This design was run with a modified .lib file in place of the original IHP SG13G2 PDK's. Gate delays, capacitances and power were changed (see the excerpt below), so these are not the results of the original IHP SG13G2. The PDK's .lef, .gds and wire RC files are unchanged.

**src/rtl/accum33_frame.sv**
```systemverilog
// Streaming signed accumulator into a 33-bit sum, one result per frame over valid/ready.
// Define ACCUM33_SAT_EN to saturate on overflow instead of zeroing the running sum.
module accum33_frame #(
    parameter int unsigned DATA_W    = 32,
    parameter int unsigned FRAME_LEN = 16,
    parameter int unsigned CNT_W     = 8
) (
    input  logic              clk,
    input  logic              rst,
    input  logic              in_valid,
    output logic              in_ready,
    input  logic [DATA_W-1:0] in_data,
    input  logic              flush,
    output logic              out_valid,
    input  logic              out_ready,
    output logic [32:0]       out_sum,
    output logic              out_ovf,
    output logic [CNT_W-1:0]  out_count
);

    typedef enum logic {StAcc, StHold} state_e;

    state_e             state_q, state_d;
    logic [32:0]        sum_q, sum_d;
    logic               ovf_q, ovf_d;
    logic [CNT_W-1:0]   count_q, count_d;

    logic [32:0]        addend;
    logic [32:0]        raw_sum;
    logic               add_ovf;
    logic               accept;
    logic [CNT_W-1:0]   count_inc;
    logic [32:0]        ovf_sum;

    assign addend    = {{(33 - DATA_W){in_data[DATA_W-1]}}, in_data};
    assign raw_sum   = sum_q + addend;
    assign add_ovf   = (sum_q[32] == addend[32]) & (raw_sum[32] != sum_q[32]);
    assign accept    = in_valid & (state_q == StAcc);
    assign count_inc = count_q + CNT_W'(1);

`ifdef ACCUM33_SAT_EN
    // Clamp toward the sign of the pre-add sum.
    assign ovf_sum = sum_q[32] ? 33'h1_0000_0000 : 33'h0_FFFF_FFFF;
`else
    assign ovf_sum = 33'h0;
`endif

    always_comb begin
        state_d = state_q;
        sum_d   = sum_q;
        ovf_d   = ovf_q;
        count_d = count_q;
        unique case (state_q)
            StAcc: begin
                if (accept) begin
                    sum_d   = add_ovf ? ovf_sum : raw_sum;
                    ovf_d   = ovf_q | add_ovf;
                    count_d = count_inc;
                    if (count_inc == CNT_W'(FRAME_LEN) || flush) begin
                        state_d = StHold;
                    end
                end else if (flush && count_q != '0) begin
                    state_d = StHold;
                end
            end
            StHold: begin
                if (out_ready) begin
                    state_d = StAcc;
                    sum_d   = '0;
                    ovf_d   = 1'b0;
                    count_d = '0;
                end
            end
            default: state_d = StAcc;
        endcase
    end

    always_ff @(posedge clk) begin
        if (rst) begin
            state_q <= StAcc;
            sum_q   <= '0;
            ovf_q   <= 1'b0;
            count_q <= '0;
        end else begin
            state_q <= state_d;
            sum_q   <= sum_d;
            ovf_q   <= ovf_d;
            count_q <= count_d;
        end
    end

    assign in_ready  = (state_q == StAcc);
    assign out_valid = (state_q == StHold);
    assign out_sum   = sum_q;
    assign out_ovf   = ovf_q;
    assign out_count = count_q;

endmodule

```
**config.mk**
```make
export PLATFORM = ihp-sg13g2
export DESIGN_NAME = accum33_frame
export DESIGN_NICKNAME = d
export VERILOG_FILES = /design/src/rtl/accum33_frame.sv
export SDC_FILE = /design/constraint.sdc
export NUM_CORES = 1
export LEC_CHECK = 0
export BUFFER_PORTS_ARGS = -buffer_cell sg13g2_buf_1
export CORE_MARGIN = 18
export CORE_UTILIZATION = 40
export CTS_BUF_LIST = sg13g2_buf_4 sg13g2_buf_8
export DETAILED_ROUTE_END_ITERATION = 7
export HOLD_SLACK_MARGIN = 0.1
export LIB_FILES = /design/modified/sg13g2_stdcell_typ_1p20V_25C.lib
export PLACE_DENSITY = 0.62
export SLEW_MARGIN = 20
export SYNTH_ARGS = -nofsm -noshare
export SYNTH_HDL_FRONTEND = slang
export SYNTH_SLANG_ARGS = --single-unit
```
**constraint.sdc**
```tcl
create_clock -name clk -period 2.6 [get_ports clk]
set_input_delay 0 -clock clk [delete_from_list [all_inputs] [get_ports clk]]
set_output_delay 0 -clock clk [all_outputs]
set_load 0.005 [all_outputs]
```
**ihp-sg13g2_excerpts/config.mk**
```make
# Some lines of ihp-sg13g2/config.mk
# A value set with ?= is a default, which the design's own settings replace.
export DONT_USE_CELLS += \
sg13g2_lgcp_1 \
sg13g2_sighold \
sg13g2_slgcp_1 \
sg13g2_dfrbp_2
export MIN_ROUTING_LAYER    ?= Metal2
export MAX_ROUTING_LAYER    ?= Metal5
```
**ihp-sg13g2_excerpts/tech.lef**
```lef
# Some lines of ihp-sg13g2/lef/sg13g2_tech.lef
LAYER Metal2
  TYPE ROUTING ;
  DIRECTION VERTICAL ;
  PITCH 0.48 ;
  WIDTH 0.20 ;
END Metal2
LAYER Metal3
  TYPE ROUTING ;
  DIRECTION HORIZONTAL ;
  PITCH 0.42 ;
  WIDTH 0.20 ;
END Metal3
LAYER Metal4
  TYPE ROUTING ;
  DIRECTION VERTICAL ;
  PITCH 0.48 ;
  WIDTH 0.20 ;
END Metal4
LAYER Metal5
  TYPE ROUTING ;
  DIRECTION HORIZONTAL ;
  PITCH 0.42 ;
  WIDTH 0.20 ;
END Metal5
# Some lines of ihp-sg13g2/lef/sg13g2_stdcell.lef
SITE CoreSite
  CLASS CORE ;
  SIZE 0.48 BY 3.78 ;
END CoreSite
```
**ihp-sg13g2_excerpts/setRC.tcl**
```tcl
# Some lines of ihp-sg13g2/setRC.tcl
# Resistance in kohm and capacitance in pF, per um of wire. Final timing uses extracted values instead.
set_layer_rc -layer Metal2 -resistance 2.53519E-03 -capacitance 1.69121E-04
set_layer_rc -layer Metal3 -resistance 1.54329E-03 -capacitance 1.82832E-04
set_layer_rc -layer Metal4 -resistance 6.31424E-04 -capacitance 1.66454E-04
set_layer_rc -layer Metal5 -resistance 6.84051E-04 -capacitance 8.57431E-05
set_wire_rc -signal -resistance 2.07259E-03 -capacitance 1.73072E-04
set_wire_rc -clock -resistance 2.48603E-03 -capacitance 1.44812E-04
```
**ihp-sg13g2_excerpts/modified/cells.lib**
```liberty
/* modified .lib (not the original values) */
/* An excerpt, not the whole library; the values are the modified ones that the flow read. It holds,
   for a selection of cell families, the type with the most total area after synthesis (run 1). It
   also covers part of the worst setup path after layout (run 1). Some of that path's arcs have
   their delay table, with only the index points near the path's slews and loads. Where several
   tables fit an arc's edges, the slowest sets its delay; tables that set no delay on this path are
   left out. Further tables are examples, with their first few index points only. Other cells,
   attributes and tables are omitted. */
/* /design/modified/sg13g2_stdcell_typ_1p20V_25C.lib (modified) */
library (sg13g2_stdcell_typ_1p20V_25C) {
  delay_model : table_lookup;
  capacitive_load_unit (1,pf);
  leakage_power_unit : "1pW";
  time_unit : "1ns";
  voltage_unit : "1V";
  nom_voltage : 1.2;
  power_lut_template (POWER_7x7ds1) {
    variable_1 : input_transition_time;
    variable_2 : total_output_net_capacitance;
  }
  lu_table_template (TIMING_DELAY_7x7ds1) {
    variable_1 : input_net_transition;
    variable_2 : total_output_net_capacitance;
  }
  power_lut_template (passive_POWER_7x1ds1) {
    variable_1 : input_transition_time;
  }
  cell (sg13g2_a21o_1) {
    area : 12.7008;
    cell_leakage_power : 299.179;
    pin (X) {
      direction : "output";
      function : "((A1*A2)+B1)";
    }
    pin (A1) {
      direction : "input";
      capacitance : 0.00320674;
      rise_capacitance : 0.00319778;
      fall_capacitance : 0.00321572;
    }
    pin (A2) {
      direction : "input";
      capacitance : 0.00331266;
      rise_capacitance : 0.00336464;
      fall_capacitance : 0.00326067;
    }
    pin (B1) {
      direction : "input";
      capacitance : 0.00310532;
      rise_capacitance : 0.00318123;
      fall_capacitance : 0.00302943;
    }
  }
  cell (sg13g2_a221oi_1) {
    area : 14.5152;
    pin (Y) {
      direction : "output";
      function : "!((A1*A2)+(B1*B2)+C1)";
      timing () {
        related_pin : "A1";
        timing_sense : negative_unate;
        timing_type : combinational;
        when : "(A2 * B1 * !B2 * !C1)";
        cell_rise (TIMING_DELAY_7x7ds1) {
          index_1 ("0.0186, 0.0966");
          index_2 ("0.001, 0.0234");
          values ( \
            "0.0726172, 0.208998", \
            "0.0918932, 0.229704" \
          );
        }
      }
    }
    pin (A1) {
      direction : "input";
      capacitance : 0.00350053;
      rise_capacitance : 0.00347067;
      fall_capacitance : 0.00353038;
    }
    pin (A2) {
      direction : "input";
      capacitance : 0.00354291;
      rise_capacitance : 0.0035999;
      fall_capacitance : 0.00348594;
    }
    pin (B1) {
      direction : "input";
      capacitance : 0.00345095;
      rise_capacitance : 0.00344113;
      fall_capacitance : 0.00346076;
    }
    pin (B2) {
      direction : "input";
      capacitance : 0.0035643;
      rise_capacitance : 0.00364059;
      fall_capacitance : 0.00348801;
    }
    pin (C1) {
      direction : "input";
      capacitance : 0.00336996;
      rise_capacitance : 0.00346138;
      fall_capacitance : 0.00327855;
    }
  }
  cell (sg13g2_and2_1) {
    area : 9.072;
    cell_leakage_power : 276.596;
    pin (X) {
      direction : "output";
      function : "(A*B)";
      timing () {
        related_pin : "A";
        timing_sense : positive_unate;
        timing_type : combinational;
        cell_rise (TIMING_DELAY_7x7ds1) {
          index_1 ("0.0186, 0.0966, 0.174");
          index_2 ("0.001, 0.0234, 0.039");
          values ( \
            "0.053038, 0.108066, 0.143028", \
            "0.0787898, 0.134596, 0.169498", \
            "0.0956888, 0.152156, 0.187238" \
          );
        }
      }
    }
    pin (A) {
      direction : "input";
      capacitance : 0.00315277;
      rise_capacitance : 0.00315502;
      fall_capacitance : 0.00315052;
    }
    pin (B) {
      direction : "input";
      capacitance : 0.00314479;
      rise_capacitance : 0.00321098;
      fall_capacitance : 0.0030786;
    }
  }
  cell (sg13g2_buf_1) {
    area : 7.2576;
    cell_leakage_power : 129.071;
    pin (X) {
      direction : "output";
      function : "A";
      timing () {
        related_pin : "A";
        timing_sense : positive_unate;
        timing_type : combinational;
        cell_fall (TIMING_DELAY_7x7ds1) {
          index_1 ("0.0966, 0.174");
          index_2 ("0.0234, 0.039");
          values ( \
            "0.169142, 0.210731", \
            "0.194522, 0.236241" \
          );
        }
      }
    }
    pin (A) {
      direction : "input";
      capacitance : 0.00294241;
      rise_capacitance : 0.00298055;
      fall_capacitance : 0.00290427;
    }
  }
  cell (sg13g2_dfrbpq_1) {
    area : 48.9888;
    cell_leakage_power : 658.566;
    pin (Q) {
      direction : "output";
      function : "IQ";
      timing () {
        related_pin : "CLK";
        timing_sense : non_unate;
        timing_type : rising_edge;
        cell_fall (TIMING_DELAY_7x7ds1) {
          index_1 ("0.0186, 0.0966, 0.174");
          index_2 ("0.001, 0.0234, 0.039");
          values ( \
            "0.194399, 0.263489, 0.307101", \
            "0.241786, 0.311035, 0.35482", \
            "0.273643, 0.342855, 0.386592" \
          );
        }
      }
    }
    pin (CLK) {
      direction : "input";
      capacitance : 0.00274198;
      rise_capacitance : 0.00293966;
      fall_capacitance : 0.00251136;
      internal_power () {
        rise_power (passive_POWER_7x1ds1) {
          index_1 ("0.0186, 0.0966");
          values ( \
            "0.0118201, 0.0114067" \
          );
        }
      }
    }
    pin (D) {
      direction : "input";
      capacitance : 0.00140542;
      rise_capacitance : 0.00139543;
      fall_capacitance : 0.00141542;
    }
    pin (RESET_B) {
      direction : "input";
      capacitance : 0.00503579;
      rise_capacitance : 0.00504562;
      fall_capacitance : 0.0050276;
    }
    ff (IQ,IQN) {
      clear : "RESET_B'";
      clocked_on : "CLK";
      next_state : "D";
    }
  }
  cell (sg13g2_inv_1) {
    area : 5.4432;
    cell_leakage_power : 84.4243;
    pin (Y) {
      direction : "output";
      function : "!(A)";
      timing () {
        related_pin : "A";
        timing_sense : negative_unate;
        timing_type : combinational;
        cell_rise (TIMING_DELAY_7x7ds1) {
          index_1 ("0.0186, 0.0966, 0.174");
          index_2 ("0.001, 0.0234, 0.039");
          values ( \
            "0.0238551, 0.0984804, 0.148639", \
            "0.0462067, 0.14776, 0.199917", \
            "0.0573728, 0.186795, 0.245035" \
          );
        }
      }
    }
    pin (A) {
      direction : "input";
      capacitance : 0.00326889;
      rise_capacitance : 0.00332789;
      fall_capacitance : 0.00320991;
    }
  }
  cell (sg13g2_mux2_1) {
    area : 18.144;
    cell_leakage_power : 524.702;
    pin (X) {
      direction : "output";
      function : "(!S*A0)+(S*A1)";
      timing () {
        related_pin : "A0";
        timing_sense : positive_unate;
        timing_type : combinational;
        cell_rise (TIMING_DELAY_7x7ds1) {
          index_1 ("0.0186, 0.0966, 0.174");
          index_2 ("0.001, 0.0234, 0.039");
          values ( \
            "0.06221, 0.117818, 0.152772", \
            "0.0901744, 0.146045, 0.181074", \
            "0.109204, 0.165778, 0.20092" \
          );
        }
      }
    }
    pin (A0) {
      direction : "input";
      capacitance : 0.0025303;
      rise_capacitance : 0.00256894;
      fall_capacitance : 0.00249165;
    }
    pin (A1) {
      direction : "input";
      capacitance : 0.002625;
      rise_capacitance : 0.00266348;
      fall_capacitance : 0.00258651;
    }
    pin (S) {
      direction : "input";
      capacitance : 0.00459578;
      rise_capacitance : 0.0046379;
      fall_capacitance : 0.00455367;
    }
  }
  cell (sg13g2_nand2_1) {
    area : 7.2576;
    cell_leakage_power : 127.556;
    pin (Y) {
      direction : "output";
      function : "!(A*B)";
      internal_power () {
        related_pin : "B";
        rise_power (POWER_7x7ds1) {
          index_1 ("0.0186, 0.0966, 0.174");
          index_2 ("0.001, 0.0234, 0.039");
          values ( \
            "0.00235932, 0.00253777, 0.00250792", \
            "0.00217481, 0.00237313, 0.00237941", \
            "0.00231552, 0.00229854, 0.00234342" \
          );
        }
      }
    }
    pin (A) {
      direction : "input";
      capacitance : 0.00357855;
      rise_capacitance : 0.00363027;
      fall_capacitance : 0.00352683;
    }
    pin (B) {
      direction : "input";
      capacitance : 0.00369287;
      rise_capacitance : 0.00383908;
      fall_capacitance : 0.00354665;
    }
  }
  cell (sg13g2_nand3_1) {
    area : 9.072;
    pin (Y) {
      direction : "output";
      function : "!(A*B*C)";
      timing () {
        related_pin : "A";
        timing_sense : negative_unate;
        timing_type : combinational;
        cell_rise (TIMING_DELAY_7x7ds1) {
          index_1 ("0.0186, 0.0966");
          index_2 ("0.001, 0.0234");
          values ( \
            "0.0189578, 0.0661465", \
            "0.0364777, 0.0979523" \
          );
        }
      }
    }
    pin (A) {
      direction : "input";
      capacitance : 0.00357091;
      rise_capacitance : 0.00361552;
      fall_capacitance : 0.00352631;
    }
    pin (B) {
      direction : "input";
      capacitance : 0.00373177;
      rise_capacitance : 0.00386249;
      fall_capacitance : 0.00360105;
    }
    pin (C) {
      direction : "input";
      capacitance : 0.00369417;
      rise_capacitance : 0.00384431;
      fall_capacitance : 0.00354403;
    }
  }
  cell (sg13g2_nor2_1) {
    area : 7.2576;
    cell_leakage_power : 121.068;
    pin (Y) {
      direction : "output";
      function : "!(A+B)";
      timing () {
        related_pin : "A";
        timing_sense : negative_unate;
        timing_type : combinational;
        cell_rise (TIMING_DELAY_7x7ds1) {
          index_1 ("0.0186, 0.0966, 0.174");
          index_2 ("0.001, 0.0234");
          values ( \
            "0.0423674, 0.174646", \
            "0.0662667, 0.20608", \
            "0.0792527, 0.233508" \
          );
        }
      }
    }
    pin (A) {
      direction : "input";
      capacitance : 0.00285824;
      rise_capacitance : 0.00283145;
      fall_capacitance : 0.00288503;
    }
    pin (B) {
      direction : "input";
      capacitance : 0.00274392;
      rise_capacitance : 0.0028132;
      fall_capacitance : 0.00267462;
    }
  }
  cell (sg13g2_o21ai_1) {
    area : 9.072;
    cell_leakage_power : 127.906;
    pin (Y) {
      direction : "output";
      function : "!((A1+A2)*B1)";
      timing () {
        related_pin : "A2";
        timing_sense : negative_unate;
        timing_type : combinational;
        cell_rise (TIMING_DELAY_7x7ds1) {
          index_1 ("0.0966, 0.174");
          index_2 ("0.001, 0.0234");
          values ( \
            "0.0755918, 0.216713", \
            "0.0933461, 0.246644" \
          );
        }
      }
      internal_power () {
        related_pin : "B1";
        rise_power (POWER_7x7ds1) {
          index_1 ("0.0186, 0.0966");
          index_2 ("0.001, 0.0234");
          values ( \
            "0.00333145, 0.00434171", \
            "0.00302975, 0.00387741" \
          );
        }
      }
    }
    pin (A1) {
      direction : "input";
      capacitance : 0.00333783;
      rise_capacitance : 0.00342954;
      fall_capacitance : 0.00324613;
    }
    pin (A2) {
      direction : "input";
      capacitance : 0.00330719;
      rise_capacitance : 0.00349226;
      fall_capacitance : 0.00312212;
    }
    pin (B1) {
      direction : "input";
      capacitance : 0.00317753;
      rise_capacitance : 0.00326662;
      fall_capacitance : 0.00308844;
    }
  }
  cell (sg13g2_or4_1) {
    area : 14.5152;
    cell_leakage_power : 230.843;
    pin (X) {
      direction : "output";
      function : "(A+B+C+D)";
      timing () {
        related_pin : "B";
        timing_sense : positive_unate;
        timing_type : combinational;
        cell_fall (TIMING_DELAY_7x7ds1) {
          index_1 ("0.0186, 0.0966, 0.174, 0.3294");
          index_2 ("0.001, 0.0234");
          values ( \
            "0.168632, 0.24948", \
            "0.193301, 0.274295", \
            "0.211721, 0.293282", \
            "0.2403, 0.3246" \
          );
        }
      }
    }
    pin (A) {
      direction : "input";
      capacitance : 0.00282076;
      rise_capacitance : 0.00283511;
      fall_capacitance : 0.0028064;
    }
    pin (B) {
      direction : "input";
      capacitance : 0.00272189;
      rise_capacitance : 0.00276015;
      fall_capacitance : 0.00268365;
    }
    pin (C) {
      direction : "input";
      capacitance : 0.00268619;
      rise_capacitance : 0.00274175;
      fall_capacitance : 0.00263063;
    }
    pin (D) {
      direction : "input";
      capacitance : 0.0025967;
      rise_capacitance : 0.00271036;
      fall_capacitance : 0.00248303;
    }
  }
  cell (sg13g2_tiehi) {
    area : 7.2576;
    cell_leakage_power : 123.1;
    pin (L_HI) {
      direction : "output";
      function : "1";
    }
  }
  cell (sg13g2_xnor2_1) {
    area : 14.5152;
    cell_leakage_power : 229.825;
    pin (Y) {
      direction : "output";
      function : "!(A^B)";
      timing () {
        related_pin : "A";
        timing_sense : non_unate;
        timing_type : combinational;
        cell_rise (TIMING_DELAY_7x7ds1) {
          index_1 ("0.0186, 0.0966");
          index_2 ("0.001, 0.0234, 0.039");
          values ( \
            "0.0407971, 0.139811, 0.20726", \
            "0.0614534, 0.163937, 0.231659" \
          );
        }
      }
    }
    pin (A) {
      direction : "input";
      capacitance : 0.00579044;
      rise_capacitance : 0.00582463;
      fall_capacitance : 0.00575626;
    }
    pin (B) {
      direction : "input";
      capacitance : 0.00524096;
      rise_capacitance : 0.0052629;
      fall_capacitance : 0.00521902;
    }
  }
}
```
Results with the modified .lib:
# Use of the excerpt's cells after synthesis (run 1)
synth_cell_usage:
  columns: ["cell", "n", "area_um2"]
  rows:
  - ["dfrbpq_1", 43, 2106.5]
  - ["o21ai_1", 56, 508.0]
  - ["nand2_1", 62, 450.0]
  - ["nor2_1", 60, 435.5]
  - ["a21o_1", 32, 406.4]
  - ["xnor2_1", 18, 261.3]
  - ["nand3_1", 22, 199.6]
  - ["inv_1", 29, 157.9]
  - ["or4_1", 10, 145.2]
  - ["a221oi_1", 7, 101.6]
  - ["buf_1", 11, 79.8]
  - ["and2_1", 6, 54.4]
  - ["mux2_1", 2, 36.3]
  - ["tiehi", 1, 7.3]
  - ["other types (17)", 153, 1806.7]
  - ["all cells", 512, 6756.4]

# Worst setup path after layout (run 1), arc by arc
# Extracted parasitics: loads include the wires, and delays are computed at the effective capacitance, not at the whole load.
layout_launch:
  path_kind: "register to register"
  launch_clock_arrival_ns: 0.3064
layout_path_arcs:
  columns: ["cell", "arc", "edge_in_out", "input_wire_delay_ns", "in_slew_ns", "fanout", "output_load_pF", "cell_delay_ns", "t_out_ns"]
  rows:
  - ["dfrbpq_1", "CLK to Q", "rise to fall", 0.0000, 0.0590, 6, 0.0302, 0.3068, 0.6132]
  - ["nor2_1", "A to Y", "fall to rise", 0.0005, 0.1236, 3, 0.0117, 0.1401, 0.7538]
  - ["or3_1", "B to X", "rise to rise", 0.0002, 0.1221, 3, 0.0106, 0.1288, 0.8827]
  - ["nor4_1", "D to Y", "rise to fall", 0.0001, 0.0506, 2, 0.0075, 0.0538, 0.9366]
  - ["nor4_1", "A to Y", "fall to rise", 0.0001, 0.0521, 2, 0.0118, 0.2574, 1.1941]
  - ["nor3_1", "A to Y", "rise to fall", 0.0002, 0.2504, 1, 0.0066, 0.1159, 1.3103]
  - ["a221oi_1", "A1 to Y", "fall to rise", 0.0001, 0.0771, 4, 0.0166, 0.1827, 1.4931]
  - ["a22oi_1", "A2 to Y", "rise to fall", 0.0002, 0.1797, 4, 0.0192, 0.1314, 1.6247]
  - ["o21ai_1", "A2 to Y", "fall to rise", 0.0002, 0.0992, 2, 0.0109, 0.1387, 1.7636]
  - ["nand4_1", "B to Y", "rise to fall", 0.0002, 0.1242, 2, 0.0086, 0.1241, 1.8879]
  - ["buf_1", "A to X", "fall to fall", 0.0001, 0.0993, 6, 0.0308, 0.1892, 2.0772]
  - ["buf_1", "A to X", "fall to fall", 0.0004, 0.1205, 7, 0.0358, 0.2100, 2.2877]
  - ["or4_1", "B to X", "fall to fall", 0.0002, 0.1389, 1, 0.0043, 0.2152, 2.5031]
  - ["nand3_1", "A to Y", "fall to rise", 0.0000, 0.0434, 1, 0.0020, 0.0269, 2.5300]
layout_capture:
  arrival_time_ns: 2.5300
  required_ns: 2.7649
  path_slack_ns: 0.2349

Results with the modified .lib:
==> results of run 1 <==
[registers in the layout, indices dropped and copies added, names as in the netlist]
signal,count
out_sum,33
out_ovf,1
out_count,8
out_valid,1
[cell type report]
class	instances	area (um^2)	share of cell area, %
sequential	43	2110	24.9
multi-input combinational	420	4310	50.9
inverter	29	158	1.87
clock inverter	5	27.2	0.322
clock buffer	9	131	1.55
tie	43	312	3.69
timing repair buffer	146	1410	16.7
[metrics by stage]
step / hold WS, ps / power (uW) / setup WS (ps) / cell area [um^2] / cells
2_1_floorplan: 55.0 / 1550 / 595 / 7060 / 554
3_3_place_gp: 189 / 1720 / 256 / 7650 / 641
3_5_place_dp: 183 / 1740 / 168 / 7650 / 641
4_1_cts: 108 / 2230 / 133 / 8430 / 693
5_1_grt: 125 / 2340 / 41.5 / 8450 / 695
6_report: 122 / 2230 / 235 / 8450 / 695
[worst reg2reg max path, delay by kind of cell (launching register included)]
| kind | cells | stage delay [ps] |
|---|---|---|
| buffers and inverters | 2 | 400 |
| and+or+nand+nor | 8 | 1070 |
| DFF | 1 | 310 |
| AOI/OAI and AO/OA | 3 | 450 |
[metal layers]
layer,track usage [%],vias up
Metal1,-,2180
Metal4,0.279,0
Metal5,0,-
Metal2,19.1,1862
Metal3,11.9,89
[worst max path at each step]
| stage | start | to | slack [ps] |
|---|---|---|---|
| after CTS | out_sum[14]$_SDFFE_PP0P_ | out_sum[18]$_SDFFE_PP0P_ | 130 |
| final | out_sum[14]$_SDFFE_PP0P_ | out_sum[24]$_SDFFE_PP0P_ | 230 |
| after floorplan | out_sum[1]$_SDFFE_PP0P_ | out_sum[18]$_SDFFE_PP0P_ | 590 |
| after global placement | out_sum[14]$_SDFFE_PP0P_ | out_sum[11]$_SDFFE_PP0P_ | 260 |
| after detailed placement | out_sum[14]$_SDFFE_PP0P_ | out_sum[18]$_SDFFE_PP0P_ | 170 |
| after global routing | out_sum[14]$_SDFFE_PP0P_ | out_sum[23]$_SDFFE_PP0P_ | 40 |
[power groups by stage]
| stage | registers, uW | clock network [uW] | logic, uW |
|---|---|---|---|
| 3_5_place_dp | 1140 | 0 | 592 |
| 6_report | 1130 | 431 | 669 |
| 4_1_cts | 1130 | 442 | 666 |
| 5_1_grt | 1140 | 470 | 733 |
| 2_1_floorplan | 1130 | 0 | 419 |
| 3_3_place_gp | 1140 | 0 | 583 |
[Yosys cell counts (all sizes together) (6+ instances only)]
cell    count  area share, %
inv        29            2.3
or2        10            1.3
a21o       32            6.0
nor3       14            1.9
a22oi      12            1.9
and2        6           0.81
o21ai      56            7.5
dfrbpq     43             31
nor4       30            7.3
or4        10            2.1
buf        19            2.7
nand2b      7           0.94
nand2      62            6.7
nand4      14            2.3
nor2       60            6.4
xor2       12            2.6
xnor2      18            3.9
a21oi      21            2.8
nand3      22            3.0
nor2b      10            1.3
a221oi      7            1.5
[cells by family (layout without fill, tap and decap cells)]
logic type / Yosys count / count (layout)
AO/OA/AOI/OAI: 128 / 128
XOR/XNOR: 30 / 30
buffers and inverters: 48 / 189
flip-flops: 43 / 43
multiplexers: 2 / 2
other: 1 / 43
AND/OR/NAND/NOR: 260 / 260
[what timing repair did]
item	4_1_cts	5_1_grt
endpoints found under the hold margin	41	0
resized for setup	0	2
hold buffers	38	0
setup buffers	0	2
setup endpoints to repair	0	20
==> results.cfg, run 1 <==
[status]
status = finished clean

[timing]
period_minus_slack_ps = 2370
setup_viol = 0
finalMaxSlewViolations = 0
period_share_pct = 91.0
fmax_mhz = 423
skew_ps = 9.96
rsz0062_at_grt = no
setup_tns_ps = 0
hold_violations = 0
slew-limit-headroom_pct = 84.7
tightest_slew_ps = 383
drv_fanout = 0

[layout]
antenna_cells = 0
n_fill_cell = 1005
drive_gt1_share_pct = 4.17
fin_nets = 729
finalCoreUtilization_pct = 50.7
final_common_cell = buf_1
final_cell_mix = buf_1, nand2_1, nor2_1
syn_to_final_growth_pct = 25.1

[critical_path]
cp-end-kind = flop
path_class = reg2reg
critPathLaunchType = flop
rr_worst_depth = 13
worst_r2r_endpoint = out_sum[24]$_SDFFE_PP0P_
crit_buf_inv = 2
cpLargestDelayFamily = simple AND/OR/NAND/NOR gates
crit_slowest_cell = dfrbpq_1
slowest_delay_ps = 310
cp_max_fo = 7
crit_chain = nor2_1 -> or3_1 -> nor4_1 -> nor4_1 -> nor3_1 -> a221oi_1 -> a22oi_1 -> o21ai_1 -> nand4_1 -> buf_1 -> buf_1 -> or4_1 -> nand3_1
r2r-start = out_sum[14]$_SDFFE_PP0P_
crit_required_ps = 2760
worst-path-stages = 13
reg2reg_setup_slack_ps = 230
crit_arrival_ps = 2530

[synth]
synth_compound_area_share_pct = 19.8
seq_area_frac_synth_pct = 31.2
yosys_warnings = 1
synth-xor-area-share_pct = 6.45
synth_comb_area_leader = simple AND/OR/NAND/NOR gates
netlist_area_um2 = 6760
synth.avg_cell_area_um2 = 13.2
synth_cells = 512
synthSimpleGateAreaFrac_pct = 37.0
synthMuxAreaShare_pct = 0.537
synth_seq_cells = 43
synthFlopType = dfrbpq_1
ys_types = 31

[route]
firstDrtPassIters = 4
vias = 4131
detail-route-antenna-nets = 0
drc = 0
wl_metal2_um = 8090
wl_um = 15400
dr.first_iter.drc_count = 241
via_per_inst = 5.94
wl_metal4_um = 554
top_layer_used = Metal4
wl_metal3_um = 6710
wl_per_cell_um = 22.1

[global_route]
grtUsageTotal_pct = 7.60
grt_pass1_vias = 4169
antenna_found_initial = 0
grt.overflow.total = 0
grt_pass1_wl_um = 25200
grt_max_degree = 9

[floorplan]
ios = 81
fp-row-count = 34
tap_cells = 0
initial_core_util_pct = 40.6
die_h_um = 166
dieArea_um2 = 27500
dieWidth_um = 166
core-area_um2 = 16700

[worst_hold_path]
hold_class = in2reg
hold_depth = 5
min_from = in_data[27]
whs_endpoint = out_sum[27]$_SDFFE_PP0P_

[run]
maxCapViolations = 0

[pwr]
pwr-share-comb_pct = 30.0
p_clk_share_pct = 19.3
ir_worst_vdd_mv = 6.14
p_leak_uw = 1.08
seq_power_share_pct = 50.6
swShare_pct = 24.6
power.density_nw_per_um2 = 263
p_int_uw = 1680
p_sw_uw = 549

[place]
dp_hpwl_um = 12200
place_congestion = 0.516
port_buffers = 80

[clock_network]
path_clk_slew_ps = 60
clk_path_buf_depth = 2
numCtsBuffers = 9
insertion_delay_ps = 310
cts-root-buf = buf_4
cts_tree = built
htree_num_levels = 3
cts.sinks = 43
No activity file was read; power rests on OpenSTA's default activity.
==> run 2: changes to the inputs <==
--- a/config.mk
+++ b/config.mk
@@ -8,7 +8,6 @@
 export BUFFER_PORTS_ARGS = -buffer_cell sg13g2_buf_1
 export CORE_MARGIN = 18
 export CORE_UTILIZATION = 40
-export CTS_BUF_LIST = sg13g2_buf_4 sg13g2_buf_8
 export DETAILED_ROUTE_END_ITERATION = 7
 export HOLD_SLACK_MARGIN = 0.1
 export LIB_FILES = /design/modified/sg13g2_stdcell_typ_1p20V_25C.lib
Results with the modified .lib:
==> results.cfg, run 2 (synthesized netlist as in run 1, its figures left out) <==
[clock_network]
clk_path_buf_depth = 2
insertion_delay_ps = 310
cts-root-buf = buf_4
numCtsBuffers = 9
htree_num_levels = 3
path_clk_slew_ps = 60
cts_tree = built
cts.sinks = 43

[route]
wl_um = 15400
vias = 4153
wl_per_cell_um = 22.1
detail-route-antenna-nets = 0
wl_metal4_um = 508
dr.first_iter.drc_count = 230
wl_metal2_um = 8120
via_per_inst = 5.98
firstDrtPassIters = 4
drc = 0
wl_metal3_um = 6730

[place]
placed_cells = 641
dp_hpwl_um = 12200
preCtsSetupSlack_ps = 168
placed_cell_area_um2 = 7650
port_buffers = 80
place_congestion = 0.516

[critical_path]
cp-end-kind = flop
crit_path_end = out_sum[24]$_SDFFE_PP0P_
crit_start = out_sum[14]$_SDFFE_PP0P_
reg2reg_setup_slack_ps = 250
cp_max_fo = 7
rr_worst_depth = 13
r2r-start = out_sum[14]$_SDFFE_PP0P_
path_class = reg2reg
critPathLaunchType = flop
worst_r2r_endpoint = out_sum[24]$_SDFFE_PP0P_
crit_required_ps = 2760
crit_arrival_ps = 2510

[global_route]
grt_max_degree = 9
grtUsageTotal_pct = 7.60
grt.overflow.total = 0
grt_pass1_vias = 4170
grt_pass1_wl_um = 25200
antenna_found_initial = 0

[layout]
antenna_cells = 0
final_common_cell = buf_1
final_area_um2 = 8460
syn_to_final_growth_pct = 25.2
fin_nets = 729
final_cell_mix = buf_1, nand2_1, nor2_1
drive_gt1_share_pct = 4.17
final_cells = 695
largest_reg_flops = 33

[floorplan]
core-area_um2 = 16700
tap_cells = 0
dieArea_um2 = 27500
ios = 81
dieWidth_um = 166
fp-row-count = 34
initial_core_util_pct = 40.6
die_h_um = 166

[timing]
tightest_slew_ps = 383
finalMaxSlewViolations = 0
fin_hold_ws_ps = 124
period_share_pct = 90.4
skew_ps = 10.1
drv_fanout = 0
slew-limit-headroom_pct = 84.7
setup_ws_ps = 250
setup_tns_ps = 0
fmax_mhz = 425
period_minus_slack_ps = 2350
hold_violations = 0
setup_viol = 0
rsz0062_at_grt = no

[run]
maxCapViolations = 0

[pwr]
p_leak_uw = 1.08
power.density_nw_per_um2 = 267
p_clk_share_pct = 20.5
pwr-share-comb_pct = 29.6
p_sw_uw = 547
swShare_pct = 24.2
seq_power_share_pct = 49.9
p_int_uw = 1710
ir_worst_vdd_mv = 6.14

[status]
status = finished clean

[worst_hold_path]
hold_class = in2reg
run 2: cell count changes in the layout (fill, tap and decap cells not counted):
cell / previous run / this run
buf_1: 104 / 109
inv_1: 34 / 29
run 2: metal layers:
layer | share of wire (%) | GRT usage, %
Metal2 | 53 | 19.1
Metal3 | 44 | 11.9
Metal4 | 3.3 | 0.279
Metal5 | 0 | 0
run 2: through the flow:
step	total power (uW)	utilization (%)
finish	2260	50.8
global route	2370	50.8
CTS	2270	50.7
detailed placement	1740	46.0
global placement	1720	46.0
floorplan	1550	-
run 2: power by group through the flow:
| stage | Clock (uW) | Combinational [uW] | Sequential, uW |
|---|---|---|---|
| after floorplan | 0 | 419 | 1130 |
| after global placement | 0 | 583 | 1140 |
| after detailed placement | 0 | 592 | 1140 |
| after CTS | 475 | 666 | 1130 |
| after global routing | 502 | 733 | 1140 |
| final | 462 | 669 | 1130 |
run 2: worst min-delay path by stage:
| stage | cells past startpoint | slack (ps) | to | startpoint |
|---|---|---|---|---|
| floorplan | 1 | 60 | out_count[1]$_SDFFE_PP0P_ | rst |
| global placement | 3 | 190 | out_valid$_SDFF_PP0_ | flush |
| detailed placement | 3 | 180 | out_valid$_SDFF_PP0_ | flush |
| CTS | 5 | 110 | out_sum[27]$_SDFFE_PP0P_ | in_data[27] |
| global route | 5 | 120 | out_sum[27]$_SDFFE_PP0P_ | in_data[27] |
| finish | 5 | 120 | out_sum[27]$_SDFFE_PP0P_ | in_data[27] |
run 2: timing repair:
| item | 4_1_cts | 5_1_grt |
|---|---|---|
| endpoints found under the hold margin | 41 | 0 |
| hold buffers | 38 | 0 |
| endpoints found under the setup margin | 0 | 19 |
| setup buffers | 0 | 2 |
| resized for setup | 0 | 2 |
run 2: final cells by class:
class	instances	area (um^2)
Multi-Input combinational cell	420	4310
Sequential cell	43	2110
Tie cell	43	312
Inverter	29	158
Timing Repair Buffer	146	1410
Fill cell	1004	8200
Clock buffer	14	167
run 2: worst max-delay path, stage by stage, from the launching register on:
cell      delay (ps)
dfrbpq_1         330
nor2_1           110
or3_1            170
nor4_1           160
nor4_1           130
nor3_1           150
a221oi_1         120
a221oi_1         170
or4_1            130
nand4_1          110
buf_1            190
buf_1            210
or4_1            220
nand3_1           30
